===== src/rtl/complex_conj_arbiter_if.sv =====
// complex_conj_arbiter_if
// Bundles the two requester handshakes, the shared adder_subtractor port and
// the conjugated output stream of complex_conj_arbiter.
//   req0_* / req1_*  : valid/ready requester channels, data = {real, imag}
//   sub_*            : issue port and result return of the shared adder
//   out_*            : conjugated word stream (no backpressure)
//   issue_cnt0/1     : per-requester accepted-word counters
// Modports: slave = arbiter side, master = requester/adder/sink environment.
interface complex_conj_arbiter_if;
    logic        req0_valid;
    logic [63:0] req0_data;
    logic        req0_ready;
    logic        req1_valid;
    logic [63:0] req1_data;
    logic        req1_ready;
    logic [31:0] sub_a;
    logic [31:0] sub_b;
    logic        sub_op;
    logic        sub_en;
    logic [31:0] sub_result;
    logic        out_valid;
    logic [63:0] out_data;
    logic        out_id;
    logic [15:0] issue_cnt0;
    logic [15:0] issue_cnt1;

    modport slave (
        input  req0_valid, req0_data, req1_valid, req1_data, sub_result,
        output req0_ready, req1_ready, sub_a, sub_b, sub_op, sub_en,
        output out_valid, out_data, out_id, issue_cnt0, issue_cnt1
    );

    modport master (
        output req0_valid, req0_data, req1_valid, req1_data, sub_result,
        input  req0_ready, req1_ready, sub_a, sub_b, sub_op, sub_en,
        input  out_valid, out_data, out_id, issue_cnt0, issue_cnt1
    );
endinterface


===== src/rtl/complex_conj_arbiter.sv =====
// complex_conj_arbiter
// Arbitrates two requesters of complex single-precision words onto a shared
// adder_subtractor that computes 0 - imag, and re-joins each result with the
// real part carried in a LATENCY-deep tag pipeline, giving the conjugate.
// Ports:
//   clk  : single clock, rising edge
//   rst  : synchronous active-high reset
//   bus  : complex_conj_arbiter_if.slave (requesters, adder port, output,
//          issue counters)
// Parameter LATENCY (1..16): adder depth from sub_en to sub_result.
// Configuration: define CONJ_ROUND_ROBIN_EN for two-state round-robin
// arbitration; otherwise requester 0 has fixed priority and no state register.
module complex_conj_arbiter #(
    parameter int LATENCY = 4
) (
    input logic                  clk,
    input logic                  rst,
    complex_conj_arbiter_if.slave bus
);

    logic               grant0_s;
    logic               grant1_s;
    logic [31:0]        grant_imag_s;
    logic [31:0]        grant_real_s;
    logic [LATENCY-1:0] tag_valid_r;
    logic [LATENCY-1:0] tag_id_r;
    logic [31:0]        tag_real_r [LATENCY];
    logic [15:0]        issue_cnt0_r;
    logic [15:0]        issue_cnt1_r;

`ifdef CONJ_ROUND_ROBIN_EN
    // PRI0/PRI1 name the requester favoured on the next contention.
    typedef enum logic {
        PRI0 = 1'b0,
        PRI1 = 1'b1
    } pri_t;

    pri_t pri_r;

    // Grant decode: favoured requester wins contention, else whoever is valid.
    always_comb begin
        grant0_s = 1'b0;
        grant1_s = 1'b0;
        if (rst) begin
            grant0_s = 1'b0;
            grant1_s = 1'b0;
        end else if (bus.req0_valid && bus.req1_valid) begin
            if (pri_r == PRI1) begin
                grant1_s = 1'b1;
            end else begin
                grant0_s = 1'b1;
            end
        end else begin
            grant0_s = bus.req0_valid;
            grant1_s = bus.req1_valid;
        end
    end

    // Priority FSM: only a grant to the favoured requester hands priority over.
    always_ff @(posedge clk) begin
        if (rst) begin
            pri_r <= PRI0;
        end else begin
            case (pri_r)
                PRI0: begin
                    if (grant0_s) pri_r <= PRI1;
                    else          pri_r <= PRI0;
                end
                PRI1: begin
                    if (grant1_s) pri_r <= PRI0;
                    else          pri_r <= PRI1;
                end
                default: pri_r <= PRI0;
            endcase
        end
    end
`else
    // Grant decode: requester 0 always wins; requester 1 only when 0 is idle.
    always_comb begin
        grant0_s = 1'b0;
        grant1_s = 1'b0;
        if (rst) begin
            grant0_s = 1'b0;
            grant1_s = 1'b0;
        end else begin
            grant0_s = bus.req0_valid;
            grant1_s = bus.req1_valid & ~bus.req0_valid;
        end
    end
`endif

    // Select the granted word's halves; zero when nothing is issued.
    always_comb begin
        grant_imag_s = 32'h0;
        grant_real_s = 32'h0;
        case ({grant1_s, grant0_s})
            2'b01: begin
                grant_imag_s = bus.req0_data[31:0];
                grant_real_s = bus.req0_data[63:32];
            end
            2'b10: begin
                grant_imag_s = bus.req1_data[31:0];
                grant_real_s = bus.req1_data[63:32];
            end
            default: begin
                grant_imag_s = 32'h0;
                grant_real_s = 32'h0;
            end
        endcase
    end

    // Tag pipeline: shifts every cycle, in step with the adder, never stalls.
    always_ff @(posedge clk) begin
        if (rst) begin
            tag_valid_r <= '0;
            tag_id_r    <= '0;
            for (int i = 0; i < LATENCY; i++) begin
                tag_real_r[i] <= 32'h0;
            end
        end else begin
            tag_valid_r[0] <= grant0_s | grant1_s;
            tag_id_r[0]    <= grant1_s;
            tag_real_r[0]  <= grant_real_s;
            for (int i = 1; i < LATENCY; i++) begin
                tag_valid_r[i] <= tag_valid_r[i-1];
                tag_id_r[i]    <= tag_id_r[i-1];
                tag_real_r[i]  <= tag_real_r[i-1];
            end
        end
    end

    // Per-requester accepted-word counters, free-running wrap.
    always_ff @(posedge clk) begin
        if (rst) begin
            issue_cnt0_r <= 16'h0;
            issue_cnt1_r <= 16'h0;
        end else begin
            if (grant0_s) issue_cnt0_r <= issue_cnt0_r + 16'd1;
            else          issue_cnt0_r <= issue_cnt0_r;
            if (grant1_s) issue_cnt1_r <= issue_cnt1_r + 16'd1;
            else          issue_cnt1_r <= issue_cnt1_r;
        end
    end

    assign bus.req0_ready = grant0_s;
    assign bus.req1_ready = grant1_s;
    assign bus.sub_a      = 32'h0;
    assign bus.sub_b      = grant_imag_s;
    assign bus.sub_op     = 1'b1;
    assign bus.sub_en     = grant0_s | grant1_s;
    assign bus.out_valid  = tag_valid_r[LATENCY-1];
    assign bus.out_id     = tag_id_r[LATENCY-1];
    assign bus.out_data   = {tag_real_r[LATENCY-1], bus.sub_result};
    assign bus.issue_cnt0 = issue_cnt0_r;
    assign bus.issue_cnt1 = issue_cnt1_r;

endmodule


===== src/flat_wrapper.sv =====
// flat-port wrapper written by rule: the top's interface ports become plain ports
module complex_conj_arbiter_flat 
#(
    parameter int LATENCY = 4
)
  (clk, rst, bus_req0_valid, bus_req0_data, bus_req1_valid, bus_req1_data, bus_sub_result, bus_req0_ready, bus_req1_ready, bus_sub_a, bus_sub_b, bus_sub_op, bus_sub_en, bus_out_valid, bus_out_data, bus_out_id, bus_issue_cnt0, bus_issue_cnt1);
  complex_conj_arbiter_if bus_i ();
  input logic clk;
  input logic rst;
  input wire logic [$bits(bus_i.req0_valid)-1:0] bus_req0_valid;
  input wire logic [$bits(bus_i.req0_data)-1:0] bus_req0_data;
  input wire logic [$bits(bus_i.req1_valid)-1:0] bus_req1_valid;
  input wire logic [$bits(bus_i.req1_data)-1:0] bus_req1_data;
  input wire logic [$bits(bus_i.sub_result)-1:0] bus_sub_result;
  output wire logic [$bits(bus_i.req0_ready)-1:0] bus_req0_ready;
  output wire logic [$bits(bus_i.req1_ready)-1:0] bus_req1_ready;
  output wire logic [$bits(bus_i.sub_a)-1:0] bus_sub_a;
  output wire logic [$bits(bus_i.sub_b)-1:0] bus_sub_b;
  output wire logic [$bits(bus_i.sub_op)-1:0] bus_sub_op;
  output wire logic [$bits(bus_i.sub_en)-1:0] bus_sub_en;
  output wire logic [$bits(bus_i.out_valid)-1:0] bus_out_valid;
  output wire logic [$bits(bus_i.out_data)-1:0] bus_out_data;
  output wire logic [$bits(bus_i.out_id)-1:0] bus_out_id;
  output wire logic [$bits(bus_i.issue_cnt0)-1:0] bus_issue_cnt0;
  output wire logic [$bits(bus_i.issue_cnt1)-1:0] bus_issue_cnt1;
  assign bus_i.req0_valid = bus_req0_valid;
  assign bus_i.req0_data = bus_req0_data;
  assign bus_i.req1_valid = bus_req1_valid;
  assign bus_i.req1_data = bus_req1_data;
  assign bus_i.sub_result = bus_sub_result;
  assign bus_req0_ready = bus_i.req0_ready;
  assign bus_req1_ready = bus_i.req1_ready;
  assign bus_sub_a = bus_i.sub_a;
  assign bus_sub_b = bus_i.sub_b;
  assign bus_sub_op = bus_i.sub_op;
  assign bus_sub_en = bus_i.sub_en;
  assign bus_out_valid = bus_i.out_valid;
  assign bus_out_data = bus_i.out_data;
  assign bus_out_id = bus_i.out_id;
  assign bus_issue_cnt0 = bus_i.issue_cnt0;
  assign bus_issue_cnt1 = bus_i.issue_cnt1;
  complex_conj_arbiter #(.LATENCY(LATENCY)) u_core (.clk(clk), .rst(rst), .bus(bus_i));
endmodule

===== config.mk =====
export PLATFORM = ihp-sg13g2
export DESIGN_NAME = complex_conj_arbiter_flat
export DESIGN_NICKNAME = d
export VERILOG_FILES = /design/src/rtl/complex_conj_arbiter_if.sv /design/src/rtl/complex_conj_arbiter.sv /design/src/flat_wrapper.sv
export SDC_FILE = /design/constraint.sdc
export NUM_CORES = 1
export LEC_CHECK = 0
export ABC_AREA = 1
export BUFFER_PORTS_ARGS = -buffer_cell sg13g2_buf_2
export CAP_MARGIN = 20
export CORE_MARGIN = 17
export CORE_UTILIZATION = 43
export DETAILED_ROUTE_END_ITERATION = 10
export PLACE_DENSITY = 0.74
export SLEW_MARGIN = 15
export SYNTH_ARGS = -nofsm -noshare
export SYNTH_HDL_FRONTEND = slang
export SYNTH_SLANG_ARGS = --single-unit

===== constraint.sdc =====
create_clock -name clk -period 3.65 [get_ports clk]
set_input_delay 0.73 -clock clk [delete_from_list [all_inputs] [get_ports clk]]
set_output_delay 0.73 -clock clk [all_outputs]
set_load 0.01 [all_outputs]

==> key figures, run 1 <==
Clocking
  • Total CTS buffers: around 50
  • CTS resizes: 0
  • CTS Hold Bufs: 0
  • H-Tree Depth: 5
  • CTS Root Buffer Type: buf_8
  • Max Buffers Root-to-Sink: 3
  • CTS tree: done
  • Clock-pin slew on the worst setup and hold paths: 0.03 ns
  • Skew-Pair Late Insertion Delay: 0.37 ns
  • CTS sink count: 168
  • Setup bufs post-CTS: 0

Power and ir drop
  • Combinational Power Share: 0.041
  • VDD IR max: 4.327 mV
  • PwrDens: 270.5 nW/um2
  • Leak: 801.5 nW
  • Psw: around 0.67 mW
  • Switch share: 0.1452
  • P_int: 3.947 mW
  • Clock share of power: 0.404
  • PnR Total Power: 4.618 mW
  • Sequential share of power: 0.555

Run status
  • Outcome: finished, violations left
  • Failing checks: fanout limit

Cells and area
  • Filler instances: 1463
  • Fin nets: 1286
  • Synth-to-layout area growth: 37.71%
  • Share of layout cells above drive strength 1: 0.2598
  • Antenna cells: 0

Routing
  • Vias after detailed routing: 4926
  • WL/cell: 20.36 um
  • Pre-antenna DRT Iters: 4
  • ANT nets after route: 0
  • Drt via density: 4.367
  • DRC errors left: 0
  • Initial drt markers: approximately 160
  • Drt total wl: between 20 and 25 mm

Setup path
  • Delay of the slowest cell on the worst path: 0.23 ns
  • Crit path max fanout: 8
  • Slowest cell on the critical path: nor2_1
  • Element type at the critical path start: primary input
  • Most common cell on crit path: buf_2
  • WP buf/inv: 6
  • Worst EP required: about 3 ns
  • Kind of critical path: in -> out
  • Crit path cell chain: buf_2, buf_1, nor2_1, buf_1, buf_2, buf_2, nand2_1, o21ai_1, buf_2
  • Cell family with most CP delay: buffers and inverters
  • Critical Path AT: around 1.9 ns
  • Critical Path End Type: primary output

Floorplanning
  • Die height: 203.8 um
  • Core area: 28180 um2
  • Die X: just over 200 um
  • Rows: 44
  • Initial Util: 0.4400
  • Number of top-level pins: 330
  • TAP cells: 0
  • Die ar.: 41540 um2

Global route
  • First-pass GRT wire length: about 35 mm
  • Initial antenna violation count: 0
  • Vias in the first global route: 5212
  • Largest net degree at the start of global routing: 17
  • Tot GR Track Use: 0.07386
  • Total grt overflow: 0

Timing
  • RSZ-0062 raised after global routing: false
  • Final Setup Violations: 0
  • Period minus WS final: ~2.7 ns
  • Final hold violations: 0
  • Setup TNS: 0 ns
  • Worst Tran Pin Value: 0.2303 ns
  • Slew margin rel.: 0.9082
  • Period utilization: 0.7304
  • FMAX: 0.3751 GHz
  • Clock skew: 0.007775 ns
  • Slew Viols, Final: 0
  • Max-fanout violation count: 1

Logic synthesis
  • Synth Area per Inst: 17.84 um2
  • Post-synth cell types: 23
  • Syn. warnings: 1
  • Post-synthesis instance area: between 10000 and 15000 um2
  • Mapped Cells: roughly 700
  • Synth top area share: 0.6637
  • Area leader, netlist: dfrbpq_1
  • Synth area leaders: dfrbpq_1, nor2b_1, buf_1
  • Yosys reg bits: 168
  • Sequential area share after synthesis: 0.6637

Placed design
  • Number of port buffers: 232
  • GP Congestion: 0.6184
  • HPWL Detailed: 18.60 mm

Min path
  • HP Class: reg -> reg

Run
  • Max-Cap Viols: 0
per-stage QoR:
stage          instances  area, um2  hold WS (ns)  setup slack [ns]    util
3_3_place_gp        1071      15530        0.2472             1.039  0.5510
2_1_floorplan        894      13840        0.2464             1.521       -
6_report            1128      17080        0.2468            0.9841  0.6059
3_5_place_dp        1071      15530        0.2483            0.9562  0.5510
4_1_cts             1128      17080        0.2404            0.9467  0.6059
5_1_grt             1128      17080        0.2420            0.8463  0.6059
power groups by stage:
stage | clock [mW] | sequential [mW] | combinational (mW)
finish | 1.87 | 2.56 | 0.188
global route | 1.99 | 2.57 | 0.211
global placement | 0 | 2.58 | 0.180
detailed placement | 0 | 2.58 | 0.184
CTS | 1.91 | 2.56 | 0.184
floorplan | 0 | 2.58 | 0.114
cell families after synthesis:
logic type,count (synthesis),share of synthesized area
flops,168,0.6637
simple gates,279,0.1917
other cells,2,0.001171
buf+inv,180,0.09511
compound gates,66,0.04829
worst reg2reg max path, delay by kind of cell (launching register included):
kind,cells,stage delay [ns]
and+or+nand+nor,9,1.31
DFF,1,0.21
cells in the mapped netlist (all sizes together):
cell	count
buf	96
inv	84
nor3	32
nand2b	3
nand2	76
tielo	1
nor2	42
tiehi	1
nand4	4
nand3	5
and2	3
o21ai	66
nor2b	112
nand3b	2
dfrbpq	168
layout by cell type, fill, tap and decap left out, types with 2 or more instances in the layout:
cell      netlist  layout
nand4_1         4       4
nor2b_1       109     109
o21ai_1        66      66
buf_16          0      16
nor2_2          3       3
nor2_1         39      39
nand3_1         5       5
tiehi           1     169
buf_1          93      39
nor3_1         30      30
dfrbpq_1      168     168
and2_1          3       3
nand2b_1        2       2
nor2b_2         3       3
nor3_2          2       2
nand3b_1        2       2
inv_1          84      92
nand2_1        75      75
buf_2           1     234
buf_8           1      33
tielo           1      32
area by class of cell:
| cell class | count | area (um2) | share of cell area |
|---|---|---|---|
| inverter | 84 | 457.2 | 0.02678 |
| clock inverter | 8 | 43.55 | 0.002550 |
| timing repair buffer | 273 | 2406 | 0.1409 |
| multi-input combinational | 345 | 2976 | 0.1743 |
| clock buffer | 49 | 1504 | 0.08809 |
| sequential | 168 | 8230 | 0.4820 |
| tie | 201 | 1459 | 0.08543 |
state kept, by name, indices dropped and copies added, names as in the netlist:
register,flops
u_core.tag_valid_r,4
u_core.bus.issue_cnt1,16
u_core.bus.issue_cnt0,16
u_core.tag_real_r,128
u_core.tag_id_r,4
final timing paths:
kind / from / end / slack (ns) / cells past startpoint
worst min-delay path: u_core.tag_real_r[2][5] / u_core.tag_real_r[3][5] / 0.25 / 1
worst max-delay path: rst / bus_sub_b[0] / 0.98 / 9
worst max register to register: u_core.bus.issue_cnt1[1] / u_core.bus.issue_cnt1[15] / 2.01 / 9
worst min register to register: u_core.tag_real_r[2][5] / u_core.tag_real_r[3][5] / 0.25 / 1
per-layer routing:
layer	track usage	wire [um]	vias to the layer above
Metal1	-	-	2869
Metal2	0.1794	12330	1984
Metal3	0.1213	10300	69
Metal4	0.001175	309	4
Metal5	0	36	-
No activity file was read; power rests on OpenSTA's default activity.
==> inputs of run 2 (changes only) <==
Settings changed: PLACE_DENSITY 0.74 to 0.77.
Clock period 3.65 ns to 2.3 ns, I/O delays scaled along.
==> key figures, run 2 (synthesis results as in run 1) <==
Cells and area
  • Most common cell after layout, fill and taps aside: buf_2
  • Register Area: 8230 um2
  • Share of layout cells above drive strength 1: 0.2591
  • Antenna cells: 0
  • Post-Layout Cell Count: 1131
  • Synth-to-layout area growth: 37.88%
  • Filler instances: 1424
  • Fin nets: around 1300
  • Multi-input gate area: 2976 um2
  • Largest register FFs: about 130
  • Largest Register: u_core.tag_real_r
  • Most frequent cells in the layout: buf_2, tiehi, dfrbpq_1, nor2b_1, inv_1

Timing
  • Worst Tran Pin Value: 0.2267 ns
  • Period minus WS final: 1.931 ns
  • Setup TNS: 0 ns
  • Slew Viols, Final: 0
  • Slew margin rel.: 0.9096
  • Clock skew: 0.005377 ns
  • Final hold violations: 0
  • RSZ-0062 raised after global routing: false
  • FMAX: 0.5180 GHz
  • Final Setup Violations: 0
  • Max-fanout violation count: 1
  • Period utilization: 0.8394

Routing
  • WL/cell: 21.17 um
  • Initial drt markers: 140
  • Highest Signal Layer: Metal4
  • DRC errors left: 0
  • ANT nets after route: 0
  • Vias after detailed routing: roughly 5000
  • Metal3 wire length: 10.97 mm
  • Pre-antenna DRT Iters: 4
  • Drt via density: 4.322
  • Drt total wl: approximately 24 mm
  • Metal2 WL: 12.72 mm
  • Routed wl Metal4: between 200 and 300 um

Placed design
  • GP Congestion: 0.6303
  • Number of port buffers: ~230
  • Dpl cells: 1074
  • HPWL Detailed: between 15 and 20 mm

Floorplanning
  • Core area: 28180 um2
  • Rows: 44
  • Initial Util: 0.4400
  • Die height: 203.8 um
  • TAP cells: 0
  • Die X: 203.8 um
  • Die ar.: 41540 um2
  • Number of top-level pins: 330

Clocking
  • Skew-Pair Late Insertion Delay: roughly 0.37 ns
  • Total CTS buffers: 49
  • CTS Hold Bufs: 0
  • CTS tree: done
  • CTS resizes: 0
  • H-Tree Depth: 5
  • Setup bufs post-CTS: 0
  • CTS Root Buffer Type: buf_8
  • Clock-pin slew on the worst setup and hold paths: approximately 0.030 ns
  • CTS sink count: 168
  • Max Buffers Root-to-Sink: 3

Setup path
  • Element type at the critical path start: primary input
  • Delay of the slowest cell on the worst path: between 0.15 and 0.2 ns
  • Worst EP required: ~1.8 ns
  • Crit path max fanout: 8
  • Cells on worst reg2reg path: 13
  • Most common cell on crit path: buf_2
  • Slowest cell on the critical path: buf_1
  • Critical Path AT: 1.47 ns
  • Critical Path End Type: primary output
  • Crit path cell chain: buf_2, inv_1, nor2_1, buf_2, buf_2, buf_1, nand2_1, o21ai_1, buf_2
  • Kind of critical path: in -> out

Global route
  • Total grt overflow: 0
  • Vias in the first global route: 5208
  • Tot GR Track Use: 0.07763
  • First-pass GRT wire length: 36.09 mm
  • Initial antenna violation count: 0
  • Largest net degree at the start of global routing: 17

Run
  • Max-Cap Viols: 0

Power and ir drop
  • PwrDens: 429.8 nW/um2
  • VDD IR max: 4.542 mV
  • Leak: 807.7 nW

Run status
  • Failing checks: fanout limit
  • Outcome: finished, violations left

Min path
  • HP Class: reg -> reg
  • Hold Path Depth: 1
## run 2: changes by cell type in the layout (fill, tap and decap cells not counted)
cell	before	now
buf_1	39	42
## run 2: final cells by class
type                    count  share of cell area
repair buffers            276              0.1420
multi-input cells         345              0.1740
tie cells                 201             0.08532
flip-flops and latches    168              0.4814
clock buffers              49             0.08798
clock inverters             8            0.002547
inverters                  84             0.02674
## run 2: path summary, 6_finish.rpt
| kind | start | end | slack (ns) |
|---|---|---|---|
| max reg2reg | u_core.bus.issue_cnt0[6] | u_core.bus.issue_cnt0[15] | 0.73 |
| min | u_core.tag_real_r[2][20] | u_core.tag_real_r[3][20] | 0.25 |
| min reg2reg | u_core.tag_real_r[2][20] | u_core.tag_real_r[3][20] | 0.25 |
| max | bus_req0_valid | bus_sub_b[1] | 0.37 |
## run 2: critical path: cells and delay by family
family          cells  cell delay, ns
buf+inv             6            0.73
simple gates        2            0.23
compound gates      1            0.05
## run 2: metrics by stage
step,power [mW],hold WS (ns),util,instance area [um2],setup slack [ns]
after floorplan,4.282,0.2464,-,13840,0.5822
after global placement,4.389,0.2472,0.5518,15550,0.4285
after detailed placement,4.397,0.2478,0.5518,15550,0.3834
after CTS,7.388,0.2271,0.6067,17100,0.3836
after global routing,7.572,0.2214,0.6067,17100,0.2565
final,7.348,0.2507,0.6067,17100,0.3694
## run 2: metal layers
metal,track usage,vias to the layer above
Metal2,0.1879,1944
Metal5,0,-
Metal4,0.0007478,0
Metal1,-,2882
Metal3,0.1283,62
## run 2: where the power goes
group	switching, mW	total, mW	internal [mW]
combinational	0.166	0.303	0.137
clock	0.904	2.97	2.07
sequential	0.0129	4.07	4.06
total	1.08	7.35	6.26
==> inputs of run 3 (changes only) <==
Settings changed: ABC_AREA 1 to 0.
Clock period 2.3 ns to 1.6 ns, I/O delays scaled along.
==> key figures, run 3 <==
Routing
  • ANT nets after route: 0
  • WL/cell: 22.67 um
  • Pre-antenna DRT Iters: 6
  • Vias after detailed routing: 4876
  • DRC errors left: 0
  • Drt via density: 4.502
  • Drt total wl: 24.55 mm
  • Initial drt markers: 152

Clocking
  • CTS Hold Bufs: 0
  • Skew-Pair Late Insertion Delay: 0.37 ns
  • CTS sink count: 168
  • H-Tree Depth: 5
  • CTS tree: done
  • Max Buffers Root-to-Sink: 3
  • Total CTS buffers: 49
  • Setup bufs post-CTS: 0
  • CTS resizes: 0
  • CTS Root Buffer Type: buf_8
  • Clock-pin slew on the worst setup and hold paths: 0.03 ns

Floorplanning
  • Die X: 204.4 um
  • Die height: between 200 and 250 um
  • Initial Util: 0.4416
  • Number of top-level pins: 330
  • Core area: 28260 um2
  • Rows: 44
  • Die ar.: between 40000 and 50000 um2
  • TAP cells: 0

Global route
  • Total grt overflow: 0
  • Vias in the first global route: 5307
  • Tot GR Track Use: 0.07794
  • Largest net degree at the start of global routing: 17
  • First-pass GRT wire length: between 30 and 40 mm
  • Initial antenna violation count: 0

Timing
  • Final hold violations: 0
  • Max-fanout violation count: 1
  • Period utilization: 0.9259
  • Worst Tran Pin Value: around 0.24 ns
  • Period minus WS final: 1.481 ns
  • Clock skew: 0.01204 ns
  • Final Setup Violations: 0
  • FMAX: 0.6750 GHz
  • RSZ-0062 raised after global routing: false
  • Setup TNS: 0 ns
  • Slew Viols, Final: 0
  • PnR worst setup slack: 0.1185 ns
  • Slew margin rel.: 0.9046

Cells and area
  • Largest register FFs: 128
  • Register Area: between 8000 and 9000 um2
  • Multi-input gate area: 3034 um2
  • Most common cell after layout, fill and taps aside: buf_2
  • Share of layout cells above drive strength 1: 0.2715
  • Most frequent cells in the layout: buf_2, tiehi, dfrbpq_1, nor2b_1, inv_1
  • Final core occ: 0.6088
  • Synth-to-layout area growth: 37.87%
  • Largest Register: u_core.tag_real_r
  • Post-route cell area: 17210 um2
  • Filler instances: 1454
  • Fin nets: 1241
  • Antenna cells: 0

Setup path
  • Kind of critical path: in -> out
  • Delay of the slowest cell on the worst path: 0.14 ns
  • Critical Path AT: about 1.2 ns
  • Most common cell on crit path: buf_2
  • Element type at the critical path start: primary input
  • CP Launch Point: rst
  • R2R Path Start: u_core.bus.issue_cnt1[3]
  • Slowest cell on the critical path: buf_2
  • Crit path max fanout: 8
  • Cell family with most CP delay: buffers and inverters
  • Crit path cell chain: buf_2, nand2b_1, nor2_2, buf_8, buf_2, buf_2, a22oi_1, inv_1, buf_2
  • Worst EP required: around 1.3 ns
  • Critical Path End Type: primary output
  • WP buf/inv: 6

Logic synthesis
  • Area leader, netlist: dfrbpq_1
  • Synth top area share: 0.6596
  • Post-synth cell types: 28
  • Most common cell in the netlist: dfrbpq_1
  • Synth area leaders: dfrbpq_1, nor2b_1, a22oi_1
  • Xor/xnor cell area share of the yosys netlist: 0.02210
  • Sequential area share after synthesis: 0.6596
  • Syn. warnings: 1
  • Complex-gate fraction of the synthesized area: 0.06873
  • Post-synthesis instance area: 12480 um2
  • Synth top cells by count: dfrbpq_1, nor2b_1, buf_1, inv_1, a22oi_1
  • Largest family of logic cells by synthesized area: simple AND/OR/NAND/NOR gates
  • Yosys reg bits: between 150 and 200
  • Ys flop type: dfrbpq_1
  • Mapped Cells: 647
  • Simple-gate portion of the synthesized area: 0.1463
  • Synth Area per Inst: between 15 and 20 um2
  • Multiplexer area fraction after synthesis: 0.005817

Placed design
  • Setup WS pre-CTS: around 0.096 ns
  • Post-DP Area: 15660 um2
  • HPWL Detailed: 19.75 mm
  • Number of port buffers: 232
  • GP Congestion: 0.6422

Power and ir drop
  • PnR Total Power: between 10 and 15 mW
  • Leak: around 800 nW
  • PwrDens: around 600 nW/um2
  • VDD IR max: ~8 mV

Min path
  • Hold Path Origin: bus_req1_data[48]
  • HP Class: in -> reg

Run status
  • Failing checks: fanout limit
  • Outcome: finished, violations left

Run
  • Max-Cap Viols: 0
-- run 3: cell types whose count changed in the layout (fill, tap and decap cells not counted), moves of 7 or more --
cell     delta
nor2_1     -12
or3_1       +7
nand4_1     +9
nand2_1    -63
inv_1      -15
a21oi_1     +9
xnor2_1    +12
xor2_1      +7
o21ai_1    -57
nor3_1     -27
a22oi_1    +64
-- run 3: cell families (layout without fill, tap and decap cells) --
kind of cell,count (synthesis),after routing
other,2,201
DFF,168,168
AOI/OAI and AO/OA,82,82
muxes,4,4
buffers and inverters,175,412
and+or+nand+nor,197,197
xor gates and xnor gates,19,19
-- run 3: where the power goes --
part | internal (mW) | switching (mW) | total, mW
Sequential | 5.83 | 0.0220 | 5.86
Combinational | 0.211 | 0.233 | 0.445
Clock | 2.98 | 1.31 | 4.29
Total | 9.02 | 1.57 | 10.6
-- run 3: path summary, 6_finish.rpt --
kind                                                   to  slack (ns)  depth (start not counted)
worst min-delay path             u_core.tag_real_r[0][16]        0.13                          3
worst min register to register    u_core.tag_real_r[2][4]        0.24                          1
worst max-delay path                        bus_sub_b[16]        0.12                          9
worst max register to register  u_core.bus.issue_cnt1[15]        0.42                          4
-- run 3: per-stage QoR --
stage	hold WS (ns)	cells
after detailed placement	0.2478	1026
after global routing	0.09733	1083
final	0.1285	1083
after CTS	0.1055	1083
after global placement	0.2476	1026
after floorplan	0.2464	846
-- run 3: worst register-to-register path: cells and delay by family (launching register included) --
kind | cells | stage delay, ns
simple gates | 3 | 0.67
mux | 1 | 0.16
flops | 1 | 0.24
-- run 3: per-layer routing --
metal,vias up,global-route usage,wire length (um)
Metal3,48,0.1309,11330
Metal5,-,0,0
Metal2,1996,0.1861,13000
Metal1,2832,-,-
Metal4,0,0.0005315,224
-- run 3: cell type report --
type                            count  area share
Inverter                           69     0.02183
Timing Repair Buffer              286      0.1488
Clock inverter                      8    0.002531
Clock buffer                       49     0.08742
Sequential cell                   168      0.4783
Tie cell                          201     0.08478
Multi-Input combinational cell    302      0.1763
